`src/rtl/core_hazard_pkg.sv`:
```
// core_hazard_pkg
//   Shared constants for the RV32 hazard logic: forwarding-select codes,
//   ResultSrc encodings, default register-index geometry and the width
//   of the post-reset flush counter. Also holds the forwarding priority
//   helper so every forwarding path resolves M-over-W the same way.
package core_hazard_pkg;

    localparam int REG_AW   = 5;
    localparam int NUM_REGS = 32;
    localparam int RSRC_W   = 3;
    localparam int FLUSH_CW = 4;

    localparam logic [1:0] FWD_REG = 2'b00;
    localparam logic [1:0] FWD_W   = 2'b01;
    localparam logic [1:0] FWD_M   = 2'b10;

    typedef enum logic [2:0] {
        RESULTSRC_ALU  = 3'b000,
        RESULTSRC_LOAD = 3'b001,
        RESULTSRC_PC4  = 3'b010,
        RESULTSRC_IMM  = 3'b011,
        RESULTSRC_MD   = 3'b100
    } resultsrc_e;

    // Memory stage is younger than writeback, so its value wins.
    function automatic logic [1:0] fwd_select(input logic m_hit, input logic w_hit);
        logic [1:0] sel;
        if (m_hit) begin
            sel = FWD_M;
        end else if (w_hit) begin
            sel = FWD_W;
        end else begin
            sel = FWD_REG;
        end
        return sel;
    endfunction

endpackage

```
`src/rtl/hazard_sb_regs.sv`:
```
// hazard_sb_regs
//   Pending-result bit array for the multiply/divide unit. One bit per
//   architectural register; register 0 is never marked.
// Ports:
//   clk, rst            clock, asynchronous active-low reset
//   set_en, set_idx     mark a register as awaiting a mul/div result
//   clr_en, clr_idx     mul/div result written back for this register
//   rdN_idx / rdN_pend  read ports; a bit cleared this cycle reads as 0
//   mask                raw register contents (bit 0 always 0)
module hazard_sb_regs #(
    parameter int NUM_REGS = 32,
    parameter int REG_AW   = 5
) (
    input  logic                clk,
    input  logic                rst,
    input  logic                set_en,
    input  logic [REG_AW-1:0]   set_idx,
    input  logic                clr_en,
    input  logic [REG_AW-1:0]   clr_idx,
    input  logic [REG_AW-1:0]   rd1_idx,
    input  logic [REG_AW-1:0]   rd2_idx,
    input  logic [REG_AW-1:0]   rd3_idx,
    output logic                rd1_pend,
    output logic                rd2_pend,
    output logic                rd3_pend,
    output logic [NUM_REGS-1:0] mask
);
    import core_hazard_pkg::*;

    logic [NUM_REGS-1:0] pend_r;
    logic [NUM_REGS-1:0] pend_next_s;
    logic [NUM_REGS-1:0] set_vec_s;
    logic [NUM_REGS-1:0] clr_vec_s;

    // Decode set/clear strobes; a set in the same cycle as a clear wins.
    always_comb begin
        set_vec_s = {NUM_REGS{1'b0}};
        clr_vec_s = {NUM_REGS{1'b0}};
        for (int i = 1; i < NUM_REGS; i++) begin
            if (set_en && (set_idx == REG_AW'(i))) begin
                set_vec_s[i] = 1'b1;
            end else begin
                set_vec_s[i] = 1'b0;
            end
            if (clr_en && (clr_idx == REG_AW'(i))) begin
                clr_vec_s[i] = 1'b1;
            end else begin
                clr_vec_s[i] = 1'b0;
            end
        end
        pend_next_s = (pend_r | set_vec_s) & ~(clr_vec_s & ~set_vec_s);
    end

    // Pending bit storage.
    always_ff @(posedge clk or negedge rst) begin
        if (!rst) begin
            pend_r <= {NUM_REGS{1'b0}};
        end else begin
            pend_r <= pend_next_s;
        end
    end

    // Bypassed reads: a result landing this cycle no longer blocks decode.
    always_comb begin
        rd1_pend = pend_r[rd1_idx];
        rd2_pend = pend_r[rd2_idx];
        rd3_pend = pend_r[rd3_idx];
        if (clr_en && (clr_idx == rd1_idx)) begin
            rd1_pend = 1'b0;
        end else begin
            rd1_pend = pend_r[rd1_idx];
        end
        if (clr_en && (clr_idx == rd2_idx)) begin
            rd2_pend = 1'b0;
        end else begin
            rd2_pend = pend_r[rd2_idx];
        end
        if (clr_en && (clr_idx == rd3_idx)) begin
            rd3_pend = 1'b0;
        end else begin
            rd3_pend = pend_r[rd3_idx];
        end
    end

    assign mask = pend_r;

endmodule

```
`src/rtl/hazard_scoreboard.sv`:
```
// hazard_scoreboard
//   Hazard unit for the 5-stage RV32 core: load-use interlock, mul/div
//   register scoreboard (RAW/WAW on decode), mul/div structural stall,
//   data-bus wait-state freeze, branch flush, post-reset flush window and
//   EX-stage forwarding selects.
// Ports:
//   clk, rst                        clock, asynchronous active-low reset
//   Rs1D/Rs2D/UsesRs1D/UsesRs2D     decode sources and whether they are read
//   RdD/RegWriteD                   decode destination
//   Rs1E/Rs2E/RdE/ResultSrcE        execute-stage indices and result source
//   PCSrcE, MdIssueE                redirect, mul/div issue in execute
//   RdM/RegWriteM/MemReadyM         memory-stage writeback info, bus ready
//   RdW/RegWriteW/MdDoneW/MdRdW     writeback info, mul/div completion
//   StallF/D/E/M, FlushD/E          pipeline control
//   ForwardAE/BE                    00 regfile, 01 from W, 10 from M
//   MdBusy, PendingMask             mul/div occupancy, scoreboard contents
module hazard_scoreboard #(
    parameter int                               NUM_REGS    = core_hazard_pkg::NUM_REGS,
    parameter int                               REG_AW      = core_hazard_pkg::REG_AW,
    parameter int                               RSRC_W      = core_hazard_pkg::RSRC_W,
    parameter logic [core_hazard_pkg::RSRC_W-1:0] LOAD_SRC  = core_hazard_pkg::RESULTSRC_LOAD,
    parameter int                               RESET_FLUSH = 2
) (
    input  logic                clk,
    input  logic                rst,
    input  logic [REG_AW-1:0]   Rs1D,
    input  logic [REG_AW-1:0]   Rs2D,
    input  logic                UsesRs1D,
    input  logic                UsesRs2D,
    input  logic [REG_AW-1:0]   RdD,
    input  logic                RegWriteD,
    input  logic [REG_AW-1:0]   Rs1E,
    input  logic [REG_AW-1:0]   Rs2E,
    input  logic [REG_AW-1:0]   RdE,
    input  logic [RSRC_W-1:0]   ResultSrcE,
    input  logic                PCSrcE,
    input  logic                MdIssueE,
    input  logic [REG_AW-1:0]   RdM,
    input  logic                RegWriteM,
    input  logic                MemReadyM,
    input  logic [REG_AW-1:0]   RdW,
    input  logic                RegWriteW,
    input  logic                MdDoneW,
    input  logic [REG_AW-1:0]   MdRdW,
    output logic                StallF,
    output logic                StallD,
    output logic                StallE,
    output logic                StallM,
    output logic                FlushD,
    output logic                FlushE,
    output logic [1:0]          ForwardAE,
    output logic [1:0]          ForwardBE,
    output logic                MdBusy,
    output logic [NUM_REGS-1:0] PendingMask
);
    import core_hazard_pkg::*;

    localparam logic [REG_AW-1:0] X0 = {REG_AW{1'b0}};

    logic [FLUSH_CW-1:0] flush_cnt_r;
    logic                md_busy_r;
    logic                win_s;
    logic                pend1_s, pend2_s, pend3_s;
    logic                rawd_s, wawd_s, lwstall_s, mdstall_s, hold_s;
    logic                issue_ok_s, sb_set_s;
    logic                m_hit_a_s, w_hit_a_s, m_hit_b_s, w_hit_b_s;

    hazard_sb_regs #(
        .NUM_REGS (NUM_REGS),
        .REG_AW   (REG_AW)
    ) u_sb (
        .clk      (clk),
        .rst      (rst),
        .set_en   (sb_set_s),
        .set_idx  (RdE),
        .clr_en   (MdDoneW),
        .clr_idx  (MdRdW),
        .rd1_idx  (Rs1D),
        .rd2_idx  (Rs2D),
        .rd3_idx  (RdD),
        .rd1_pend (pend1_s),
        .rd2_pend (pend2_s),
        .rd3_pend (pend3_s),
        .mask     (PendingMask)
    );

    // Hazard terms from decode/execute state.
    always_comb begin
        win_s     = (flush_cnt_r != {FLUSH_CW{1'b0}});
        rawd_s    = (UsesRs1D & pend1_s) | (UsesRs2D & pend2_s);
        wawd_s    = RegWriteD & (RdD != X0) & pend3_s;
        lwstall_s = (ResultSrcE == LOAD_SRC) & (RdE != X0) &
                    ((UsesRs1D & (Rs1D == RdE)) | (UsesRs2D & (Rs2D == RdE)));
        // A completing op frees the unit in time for a waiting issue.
        mdstall_s = MdIssueE & md_busy_r & ~MdDoneW;
        hold_s    = rawd_s | wawd_s | lwstall_s;
    end

    // Stall/flush priority: reset, then bus freeze, then normal hazards.
    always_comb begin
        StallF = 1'b0;
        StallD = 1'b0;
        StallE = 1'b0;
        StallM = 1'b0;
        FlushD = 1'b1;
        FlushE = 1'b1;
        if (!rst) begin
            StallF = 1'b0;
            StallD = 1'b0;
            StallE = 1'b0;
            StallM = 1'b0;
            FlushD = 1'b1;
            FlushE = 1'b1;
        end else if (!MemReadyM) begin
            // Whole pipe holds; a pending redirect is re-seen once E moves.
            StallF = 1'b1;
            StallD = 1'b1;
            StallE = 1'b1;
            StallM = 1'b1;
            FlushD = win_s;
            FlushE = win_s;
        end else begin
            StallF = hold_s | mdstall_s;
            StallD = hold_s | mdstall_s;
            StallE = mdstall_s;
            StallM = 1'b0;
            FlushD = PCSrcE | win_s;
            // When E is held for mul/div the bubble must not overwrite it.
            FlushE = PCSrcE | (hold_s & ~mdstall_s) | win_s;
        end
    end

    // An issue is accepted only if the instruction actually leaves E.
    always_comb begin
        issue_ok_s = MdIssueE & ~StallE & ~FlushE;
        sb_set_s   = issue_ok_s & (RdE != X0);
    end

    // Forwarding selects for both EX operands.
    always_comb begin
        m_hit_a_s = RegWriteM & (RdM == Rs1E) & (Rs1E != X0);
        w_hit_a_s = RegWriteW & (RdW == Rs1E) & (Rs1E != X0);
        m_hit_b_s = RegWriteM & (RdM == Rs2E) & (Rs2E != X0);
        w_hit_b_s = RegWriteW & (RdW == Rs2E) & (Rs2E != X0);
        if (!rst) begin
            ForwardAE = FWD_REG;
            ForwardBE = FWD_REG;
        end else begin
            ForwardAE = fwd_select(m_hit_a_s, w_hit_a_s);
            ForwardBE = fwd_select(m_hit_b_s, w_hit_b_s);
        end
    end

    // Mul/div occupancy; issue wins over a same-cycle completion.
    always_ff @(posedge clk or negedge rst) begin
        if (!rst) begin
            md_busy_r <= 1'b0;
        end else if (issue_ok_s) begin
            md_busy_r <= 1'b1;
        end else if (MdDoneW) begin
            md_busy_r <= 1'b0;
        end else begin
            md_busy_r <= md_busy_r;
        end
    end

    // Post-reset flush window counter.
    always_ff @(posedge clk or negedge rst) begin
        if (!rst) begin
            flush_cnt_r <= FLUSH_CW'(RESET_FLUSH);
        end else if (flush_cnt_r != {FLUSH_CW{1'b0}}) begin
            flush_cnt_r <= flush_cnt_r - {{(FLUSH_CW-1){1'b0}}, 1'b1};
        end else begin
            flush_cnt_r <= flush_cnt_r;
        end
    end

    assign MdBusy = md_busy_r;

endmodule

```
`config.mk`:
```
export PLATFORM = asap7
export DESIGN_NAME = hazard_scoreboard
export DESIGN_NICKNAME = d
export VERILOG_FILES = /design/src/rtl/core_hazard_pkg.sv /design/src/rtl/hazard_sb_regs.sv /design/src/rtl/hazard_scoreboard.sv
export SDC_FILE = /design/constraint.sdc
export NUM_CORES = 1
export LEC_CHECK = 0
export BUFFER_PORTS_ARGS = -buffer_cell BUFx2_ASAP7_75t_R
export CAP_MARGIN = 0
export CORE_ASPECT_RATIO = 1.25
export CORE_UTILIZATION = 50
export CORNER = BC
export DETAILED_ROUTE_END_ITERATION = 6
export PLACE_DENSITY = 0.78
export SLEW_MARGIN = 0
export SYNTH_ARGS = -nofsm -noshare
export SYNTH_HDL_FRONTEND = slang
export SYNTH_SLANG_ARGS = --single-unit
```
`constraint.sdc`:
```
# times in ps, capacitances in fF
create_clock -name clk -period 215 [get_ports clk]
set_input_delay 21.5 -clock clk [delete_from_list [all_inputs] [get_ports clk]]
set_output_delay 21.5 -clock clk [all_outputs]
set_load 2 [all_outputs]
```
==> impl_metrics.ini, run 1 <==
[clock_network]
root_buffer = BUFx4
cts_tree = built
h-tree-depth = 2
insertion_delay_ps = 42
path_clk_slew_ps = 16
numCtsBuffers = 5
clock_sinks = 36
cts_buffer_depth = 2
ctsHoldBuffers = 0

[timing]
fin_crit_sh_pct = 129
rsz0062_at_grt = yes
drv_slew = 0
worstMarginPinSlew_ps = 102
hold_viol = 0
fin_skew_ps = 2.22
fin_crit_ps = 278
fin_ws_ps = -63.4
timing.fmax_ghz = 3.59
setup_viol_count_final = 35
max-slew-margin-rel_pct = 68.0

[global_route]
grtUsageTotal_pct = 12.6
grt_max_degree = 43
grt_pass1_vias = 5415
grt_pass1_wl_um = 2600
grt-ovfl-total = 0

[power_and_ir_drop]
pwr-share-clk_pct = 15.8
powerDensity_nw_per_um2 = 14300
p_sw_share_pct = 37.4
power_leakage_uw = 0.0470
p_total_uw = 1110
p_seq_share_pct = 26.0
switchingPower_uw = 414
vdd_drop_max_uv = 4460
pwr-share-comb_pct = 58.2
p_int_uw = 694

[detailed_routing]
vias = 5580
vias_per_cell = 7.03
wl_um = 1690
post_drt_wl_per_cell_um = 2.13
drc = 0
ant_nets = 0
drt_first_pass_iters = 4
drt-initial-drc-count = 165

[synth]
seq_area_frac_synth_pct = 23.6
synth_top_area_share_pct = 23.6
avgSynthCellArea_um2 = 0.119
ys_seq_elements = 36
yosysTopAreaCell = DFFASRHQNx1
yosys_warnings = 1
synthTopCellsByArea = DFFASRHQNx1 (24%), NAND2x1 (8.2%), XNOR2x2 (8.1%)
synth_cells = 484
synthesis.area_um2 = 57.7
synth_cell_types = 41

[worst_hold_path]
hold_class = primary input to async pin

[setup_path]
end_kind = primary output
path_class = register to primary output
start_kind = register
arrival_ps = 257
path_max_fanout = 3
critPathRequiredTime_ps = 194

[floorplan]
initial_core_util_pct = 50.8
die_w_um = 11.6
pin_count = 102
fp.coreArea_um2 = 114
die_y_um = 14.0
rows = 44
die_area_um2 = 163

[run_status]
violations = negative setup slack
outcome = finished, violations left

[job]
cap_violations = 0

[final_layout]
num_antenna_cells = 0
fill_cells = 620
layout_common_cells = BUFx3 (101), BUFx2 (98), INVx1 (58)
final_common_cell = BUFx3
synthToLayoutAreaGrowth_pct = 34.0
drive_above_1_share_pct = 50.6
fin_nets = 765
layout.cells.non_filler = 794

[placement]
dp.cells = 773
place_hpwl_um = 1380
gp_congestion = 0.626
dp_slack_ps = -38.8
place.port_buffers = 100
-- sequential cells by signal (all words and copies together), names as in the netlist --
name and flops:
u_sb.mask 31, flush_cnt_r 4, MdBusy 1
-- path summary, 6_finish.rpt --
path,from,end,slack (ps),cells after the start
min in group clk,MdDoneW,MdBusy$_DFFE_PN0P_,10,3
max in group asynchronous,rst,flush_cnt_r[1]$_DFFE_PN1P_,166,2
hold reg to reg,flush_cnt_r[3]$_DFFE_PN0P_,flush_cnt_r[3]$_DFFE_PN0P_,47,1
hold / removal,rst,MdBusy$_DFFE_PN0P_,7,2
setup / recovery,u_sb.mask[29]$_DFF_PN0_,StallF,-63,10
setup reg to reg,u_sb.mask[29]$_DFF_PN0_,u_sb.mask[26]$_DFF_PN0_,-36,9
-- power by group through the flow --
| stage | sequential (µW) | clock (µW) | combinational (µW) |
|---|---|---|---|
| after floorplan | 296 | 0 | 369 |
| after global placement | 298 | 0 | 597 |
| after detailed placement | 299 | 0 | 603 |
| after CTS | 288 | 176 | 636 |
| after global routing | 290 | 182 | 667 |
| final | 288 | 175 | 644 |
-- cells in the mapped netlist (all sizes together) --
cell type,number
AOI21,5
XNOR2,29
TIELO,1
AO222,3
OA211,29
OR4,13
AOI221,3
DFFASRHQN,36
AO32,12
NOR2,9
XOR2,8
AO211,1
BUF,33
AO21,39
AND3,22
AOI22,3
OA31,1
NAND2,55
OR3,21
INV,62
OR2,2
AOI211,1
AO22,2
AND4,9
OAI21,20
AND5,5
NAND3,2
OR5,5
OA21,19
TIEHI,1
AND2,33
-- per-layer routing --
metal	up-vias	track usage, %	part of all wire (%)	wire, µm
M2	2982	23.8	28	477
M4	76	2.63	11	192
M1	2094	-	-	-
M7	-	0	0	0
M6	0	0	0	0
M3	428	29.7	56	941
M5	0	4.28	4.6	78
-- what timing repair did --
item | 4_1_cts | 5_1_grt
pin swaps | 14 | 4
resized for setup | 7 | 0
setup buffers | 10 | 2
cloned | 2 | 0
endpoints found under the setup margin | 34 | 35
-- final cells by class --
cell class | instances | area (µm²) | area share [%]
multi-input combinational | 352 | 38.0 | 49.1
tap | 88 | 2.57 | 3.32
timing repair buffer | 212 | 17.9 | 23.2
tie | 37 | 1.62 | 2.09
inverter | 62 | 2.77 | 3.58
clock buffer | 7 | 0.816 | 1.06
sequential | 36 | 13.6 | 17.6
-- worst max-delay path: stages, from the launching register on --
cell,delay [ps]
DFFASRHQNx1,51
BUFx3,19
NAND2x1,6
OA211x2,25
OR3x1,21
AOI221x1,15
AO211x2,22
BUFx3,13
NAND3x1,9
OA21x2,19
BUFx3,14
-- cells by family (layout without fill, tap and decap cells) --
| kind of cell | Yosys count | after routing | synth area share [%] |
|---|---|---|---|
| AOI/OAI and AO/OA | 138 | 138 | 27.0 |
| xor gates and xnor gates | 37 | 37 | 10.3 |
| buffers and inverters | 95 | 281 | 10.7 |
| DFF | 36 | 36 | 23.6 |
| other | 2 | 37 | 0.152 |
| and+or+nand+nor | 176 | 177 | 28.2 |
-- through the flow --
step	util (%)	area (µm²)	setup TNS, ps	hold WS [ps]
after floorplan	-	59.4	-591	-4.29
after global placement	66.2	75.1	-1008	44.8
after detailed placement	66.2	75.1	-1072	46.7
after CTS	68.0	77.2	-1184	8.75
after global routing	68.1	77.3	-1364	7.31
final	68.1	77.3	-1198	6.73
(Power assumes the default switching activity.)
==> run 2, diff against run 1 <==
--- a/config.mk
+++ b/config.mk
@@ -8,10 +8,10 @@
 export BUFFER_PORTS_ARGS = -buffer_cell BUFx2_ASAP7_75t_R
 export CAP_MARGIN = 0
 export CORE_ASPECT_RATIO = 1.25
-export CORE_UTILIZATION = 50
+export CORE_UTILIZATION = 51
 export CORNER = BC
 export DETAILED_ROUTE_END_ITERATION = 6
-export PLACE_DENSITY = 0.78
+export PLACE_DENSITY = 0.8
 export SLEW_MARGIN = 0
 export SYNTH_ARGS = -nofsm -noshare
 export SYNTH_HDL_FRONTEND = slang
==> run 2 against run 1 <==
The run ends with negative hold slack, negative setup slack unresolved; sequential power is 1% higher; register-to-register slack hardly changed; wire length is 0.41% lower; via count is 0.14% lower; final cell count is 1.0% lower; largest power group unchanged.
==> impl_metrics.ini, run 2 (same netlist as run 1, synthesis figures left out) <==
[timing]
hold_ws_ps = -0.434
fin_crit_ps = 281
fin_ws_ps = -65.6
setup_tns_ps = -1160
timing.fmax_ghz = 3.56
setup_viol_count_final = 35
fin_skew_ps = 3.35
hold_viol = 1
worstMarginPinSlew_ps = 111
fin_crit_sh_pct = 130
rsz0062_at_grt = yes
max-slew-margin-rel_pct = 65.4
drv_slew = 0

[clock_network]
clock_sinks = 36
numCtsBuffers = 5
cts_buffer_depth = 2
h-tree-depth = 2
path_clk_slew_ps = 17
cts_tree = built
ctsHoldBuffers = 0
root_buffer = BUFx4
insertion_delay_ps = 43

[run_status]
violations = negative hold slack, negative setup slack
outcome = finished, violations left

[detailed_routing]
wl_m4_um = 194
drt_first_pass_iters = 4
vias = 5572
drc = 0
wl_m2_um = 497
post_drt_wl_per_cell_um = 2.14
vias_per_cell = 7.09
maxUsedRoutingLayer = M5
wl_um = 1680
ant_nets = 0
drt-initial-drc-count = 118
wl_m3_um = 899

[final_layout]
final_common_cell = BUFx2
synthToLayoutAreaGrowth_pct = 32.8
num_antenna_cells = 0
fin_area_um2 = 76.6
drive_above_1_share_pct = 50.1
layout_common_cells = BUFx2 (97), BUFx3 (96), INVx1 (58)
fin_nets = 758
largest_register_ffs = 31

[placement]
place_area_um2 = 74.9
place_hpwl_um = 1400
place.port_buffers = 100
gp_congestion = 0.662

[power_and_ir_drop]
powerDensity_nw_per_um2 = 14300
vdd_drop_max_uv = 6330
switchingPower_uw = 420
power_leakage_uw = 0.0460
pwr-share-comb_pct = 56.5
pwr-share-clk_pct = 17.0
p_int_uw = 679
p_seq_share_pct = 26.6
p_sw_share_pct = 38.2

[setup_path]
arrival_ps = 259
worst_path_most_repeated_cell = BUFx3
path_class = register to primary output
end_kind = primary output
start_kind = register
cpPeakStageDelay_ps = 49
critPathRequiredTime_ps = 194
path_max_fanout = 3
cp_slowest_cell = DFFASRHQNx1
crit_path_cell_trace = BUFx3 -> NAND2x1 -> OA211x2 -> OR3x1 -> AOI221x1 -> AO211x2 -> BUFx3 -> NAND3x1 -> OA21x2 -> BUFx3

[job]
cap_violations = 0

[worst_hold_path]
hold_class = primary input to async pin

[floorplan]
die_area_um2 = 160
fp.coreArea_um2 = 110
rows = 43
die_w_um = 11.5
pin_count = 102
die_y_um = 13.9
initial_core_util_pct = 52.6

[global_route]
grt-ovfl-total = 0
grt_max_degree = 43
grt_pass1_vias = 5380
grt_pass1_wl_um = 2610
grtUsageTotal_pct = 12.8
run 2: cell types whose count changed in the layout (fill, tap and decap cells not counted):
cell / previous run / this run
BUFx2: 98 / 97
INVx3: 0 / 1
INVx4: 0 / 1
BUFx3: 101 / 96
BUFx6f: 14 / 12
run 2: worst max-delay path, delay by kind of cell, from the launching register on:
kind / cells / cell delay, ps
DFF: 1 / 49
and+or+nand+nor: 3 / 36
buffers and inverters: 3 / 46
AOI/OAI and AO/OA: 4 / 85
run 2: through the flow:
step                util [%]  total power, µW  worst slack [ps]  hold WS (ps)  instances
floorplan                  -              664             -29.9         -4.29        519
global placement        68.2              888             -30.8          44.6        770
detailed placement      68.2              895             -31.5          46.6        770
CTS                     69.6             1090             -66.2          4.24        783
global route            69.8             1130             -72.4          2.02        786
finish                  69.8             1100             -65.6        -0.434        786
run 2: path summary, 6_finish.rpt:
kind                                         start  slack, ps                    endpoint  depth (start not counted)
setup / recovery           u_sb.mask[31]$_DFF_PN0_        -66                      StallF                         10
hold / removal                                 rst       -0.4  flush_cnt_r[2]$_DFFE_PN0P_                          2
setup reg to reg           u_sb.mask[31]$_DFF_PN0_        -35     u_sb.mask[26]$_DFF_PN0_                          9
hold reg to reg            u_sb.mask[10]$_DFF_PN0_         47     u_sb.mask[10]$_DFF_PN0_                          2
max in group asynchronous                      rst        175  flush_cnt_r[1]$_DFFE_PN1P_                          2
min in group clk                           MdDoneW         14          MdBusy$_DFFE_PN0P_                          3
run 2: metal layers:
metal | up-vias | track usage (%)
M4 | 89 | 2.55
M5 | 0 | 5.17
M7 | - | 0
M6 | 0 | 0
M3 | 497 | 29.0
M2 | 2905 | 24.9
M1 | 2081 | -
run 2: power by group through the flow:
stage	clock network [µW]	logic (µW)	registers (µW)
after floorplan	0	369	296
after global placement	0	589	299
after detailed placement	0	595	299
after CTS	188	609	292
after global routing	194	642	294
final	186	621	292
run 2: layout make-up:
cell class	instances	area, µm²
clock buffers	6	0.744
inverters	62	2.77
repair buffers	205	17.2
flip-flops and latches	36	13.6
well taps	86	2.51
tie cells	37	1.62
multi-input cells	352	38.0
fillers	577	33.1
clock inverters	2	0.160
run 2: repair_timing:
| item | in CTS | in global routing |
|---|---|---|
| gates cloned | 2 | 0 |
| pin swaps | 11 | 8 |
| gates resized for setup | 5 | 2 |
| setup buffers | 3 | 3 |
| endpoints found under the setup margin | 34 | 35 |
==> run 3, diff against run 2 <==
--- a/config.mk
+++ b/config.mk
@@ -7,7 +7,6 @@
 export LEC_CHECK = 0
 export BUFFER_PORTS_ARGS = -buffer_cell BUFx2_ASAP7_75t_R
 export CAP_MARGIN = 0
-export CORE_ASPECT_RATIO = 1.25
 export CORE_UTILIZATION = 51
 export CORNER = BC
 export DETAILED_ROUTE_END_ITERATION = 6
==> run 3 against run 2 <==
Clock skew is essentially flat; clock power shrank 22%; via count shrank 2.3%; sequential power is essentially flat; first-iteration DRC count shrank 9.3%; critical path depth is the same; clock-buffer cell count grew 2; die area shrank 0.17%; sequential share of layout area grew 0.15 points; the run ends with negative setup slack unresolved; hold slack gained 2.9 ps; critical path type unchanged; final cell count shrank 1.4%; maximum frequency grew 1.6%.
==> impl_metrics.ini, run 3 (same netlist as run 1, synthesis figures left out) <==
[run_status]
outcome = finished, violations left
violations = negative setup slack

[final_layout]
largest_register_ffs = 31
final_common_cell = BUFx2
layout_common_cells = BUFx2 (104), BUFx3 (92), INVx1 (58)
fill_cells = 555
layout.cells.non_filler = 775
utilization_pct = 68.2
synthToLayoutAreaGrowth_pct = 31.7
fin_nets = 755
num_antenna_cells = 0
drive_above_1_share_pct = 49.9

[setup_path]
cp-startpoint = u_sb.mask[29]$_DFF_PN0_
path_class = register to primary output
arrival_ps = 255
path_max_fanout = 3
start_kind = register
end_kind = primary output
critPathRequiredTime_ps = 194
rr_startpoint = u_sb.mask[29]$_DFF_PN0_

[timing]
fin_crit_ps = 276
timing.fmax_ghz = 3.62
setup_viol_count_final = 35
fin_crit_sh_pct = 128
max-slew-margin-rel_pct = 65.6
rsz0062_at_grt = yes
worstMarginPinSlew_ps = 110
hold_viol = 0
setup_tns_ps = -1236
drv_slew = 0
fin_skew_ps = 3.35
fin_ws_ps = -61.0

[power_and_ir_drop]
vdd_drop_max_uv = 5380
powerDensity_nw_per_um2 = 13800
power_leakage_uw = 0.0460

[placement]
place_hpwl_um = 1330
dp_slack_ps = -31.2
place.port_buffers = 100
gp_congestion = 0.661
dp.cells = 758

[clock_network]
h-tree-depth = 2
path_clk_slew_ps = 24
numCtsBuffers = 5
cts_buffer_depth = 2
cts_tree = built
root_buffer = BUFx2
insertion_delay_ps = 39
ctsHoldBuffers = 0
clock_sinks = 36

[floorplan]
pin_count = 102
rows = 39
die_area_um2 = 160
die_y_um = 12.6
fp.coreArea_um2 = 111
initial_core_util_pct = 51.8
die_w_um = 12.6

[detailed_routing]
vias = 5442
wl_um = 1600
ant_nets = 0
post_drt_wl_per_cell_um = 2.07
vias_per_cell = 7.02
drc = 0
drt-initial-drc-count = 107
drt_first_pass_iters = 4

[job]
cap_violations = 0

[global_route]
grt_pass1_wl_um = 2540
grtUsageTotal_pct = 12.2
grt_pass1_vias = 5166
grt_max_degree = 43
grt-ovfl-total = 0

[worst_hold_path]
hold_class = primary input to async pin
## run 3: final cells by class
type	count	area, µm²	share of cell area (%)
Inverter	62	2.77	3.65
Sequential cell	36	13.6	18.0
Multi-Input combinational cell	352	38.0	50.0
Clock buffer	8	0.685	0.902
Tap cell	78	2.27	2.99
Tie cell	37	1.62	2.13
Timing Repair Buffer	202	17.0	22.4
## run 3: metal layers
metal | vias up | global-route usage, % | share of wire (%) | wire (µm)
M1 | 2075 | - | - | -
M2 | 2838 | 26.7 | 33 | 522
M3 | 452 | 26.3 | 52 | 827
M4 | 77 | 2.34 | 12 | 185
M5 | 0 | 3.62 | 4.1 | 66
M6 | 0 | 0 | 0 | 0
M7 | - | 0 | 0 | 0
## run 3: final timing paths
| check | slack, ps | endpoint | cells past startpoint |
|---|---|---|---|
| setup / recovery | -61 | StallD | 10 |
| setup reg to reg | -38 | u_sb.mask[22]$_DFF_PN0_ | 9 |
| max in group asynchronous | 167 | flush_cnt_r[1]$_DFFE_PN1P_ | 2 |
| min in group clk | 10 | MdBusy$_DFFE_PN0P_ | 3 |
| hold reg to reg | 48 | u_sb.mask[4]$_DFF_PN0_ | 2 |
| hold / removal | 2 | MdBusy$_DFFE_PN0P_ | 2 |
## run 3: stage by stage
stage | total power, µW | instance area (µm²) | hold slack, ps
floorplan | 664 | 59.4 | -4.29
global placement | 880 | 74.3 | 46.2
detailed placement | 887 | 74.3 | 47.1
CTS | 1040 | 76.0 | 6.02
global route | 1080 | 76.0 | 2.98
finish | 1040 | 76.0 | 2.47
## run 3: critical path: stages, from the launching register on
cell,delay (ps)
DFFASRHQNx1,54
BUFx3,20
NAND2x1,5
OA211x2,25
OR3x1,22
AOI221x1,14
AO211x2,21
BUFx3,13
NAND3x1,8
OA21x2,19
BUFx3,14
## run 3: power by group
| part | switching (µW) | internal, µW | total, µW | leakage, µW |
|---|---|---|---|---|
| sequential | 49.6 | 244 | 293 | 0.00397 |
| combinational | 272 | 333 | 605 | 0.0415 |
| clock | 82.5 | 63.9 | 146 | 0.000457 |
| total | 404 | 641 | 1040 | 0.0460 |
## run 3: what timing repair did
item | CTS | global route
pin swaps | 17 | 3
gates cloned | 1 | 0
setup buffers | 8 | 0
endpoints found under the setup margin | 34 | 35
resized for setup | 4 | 0
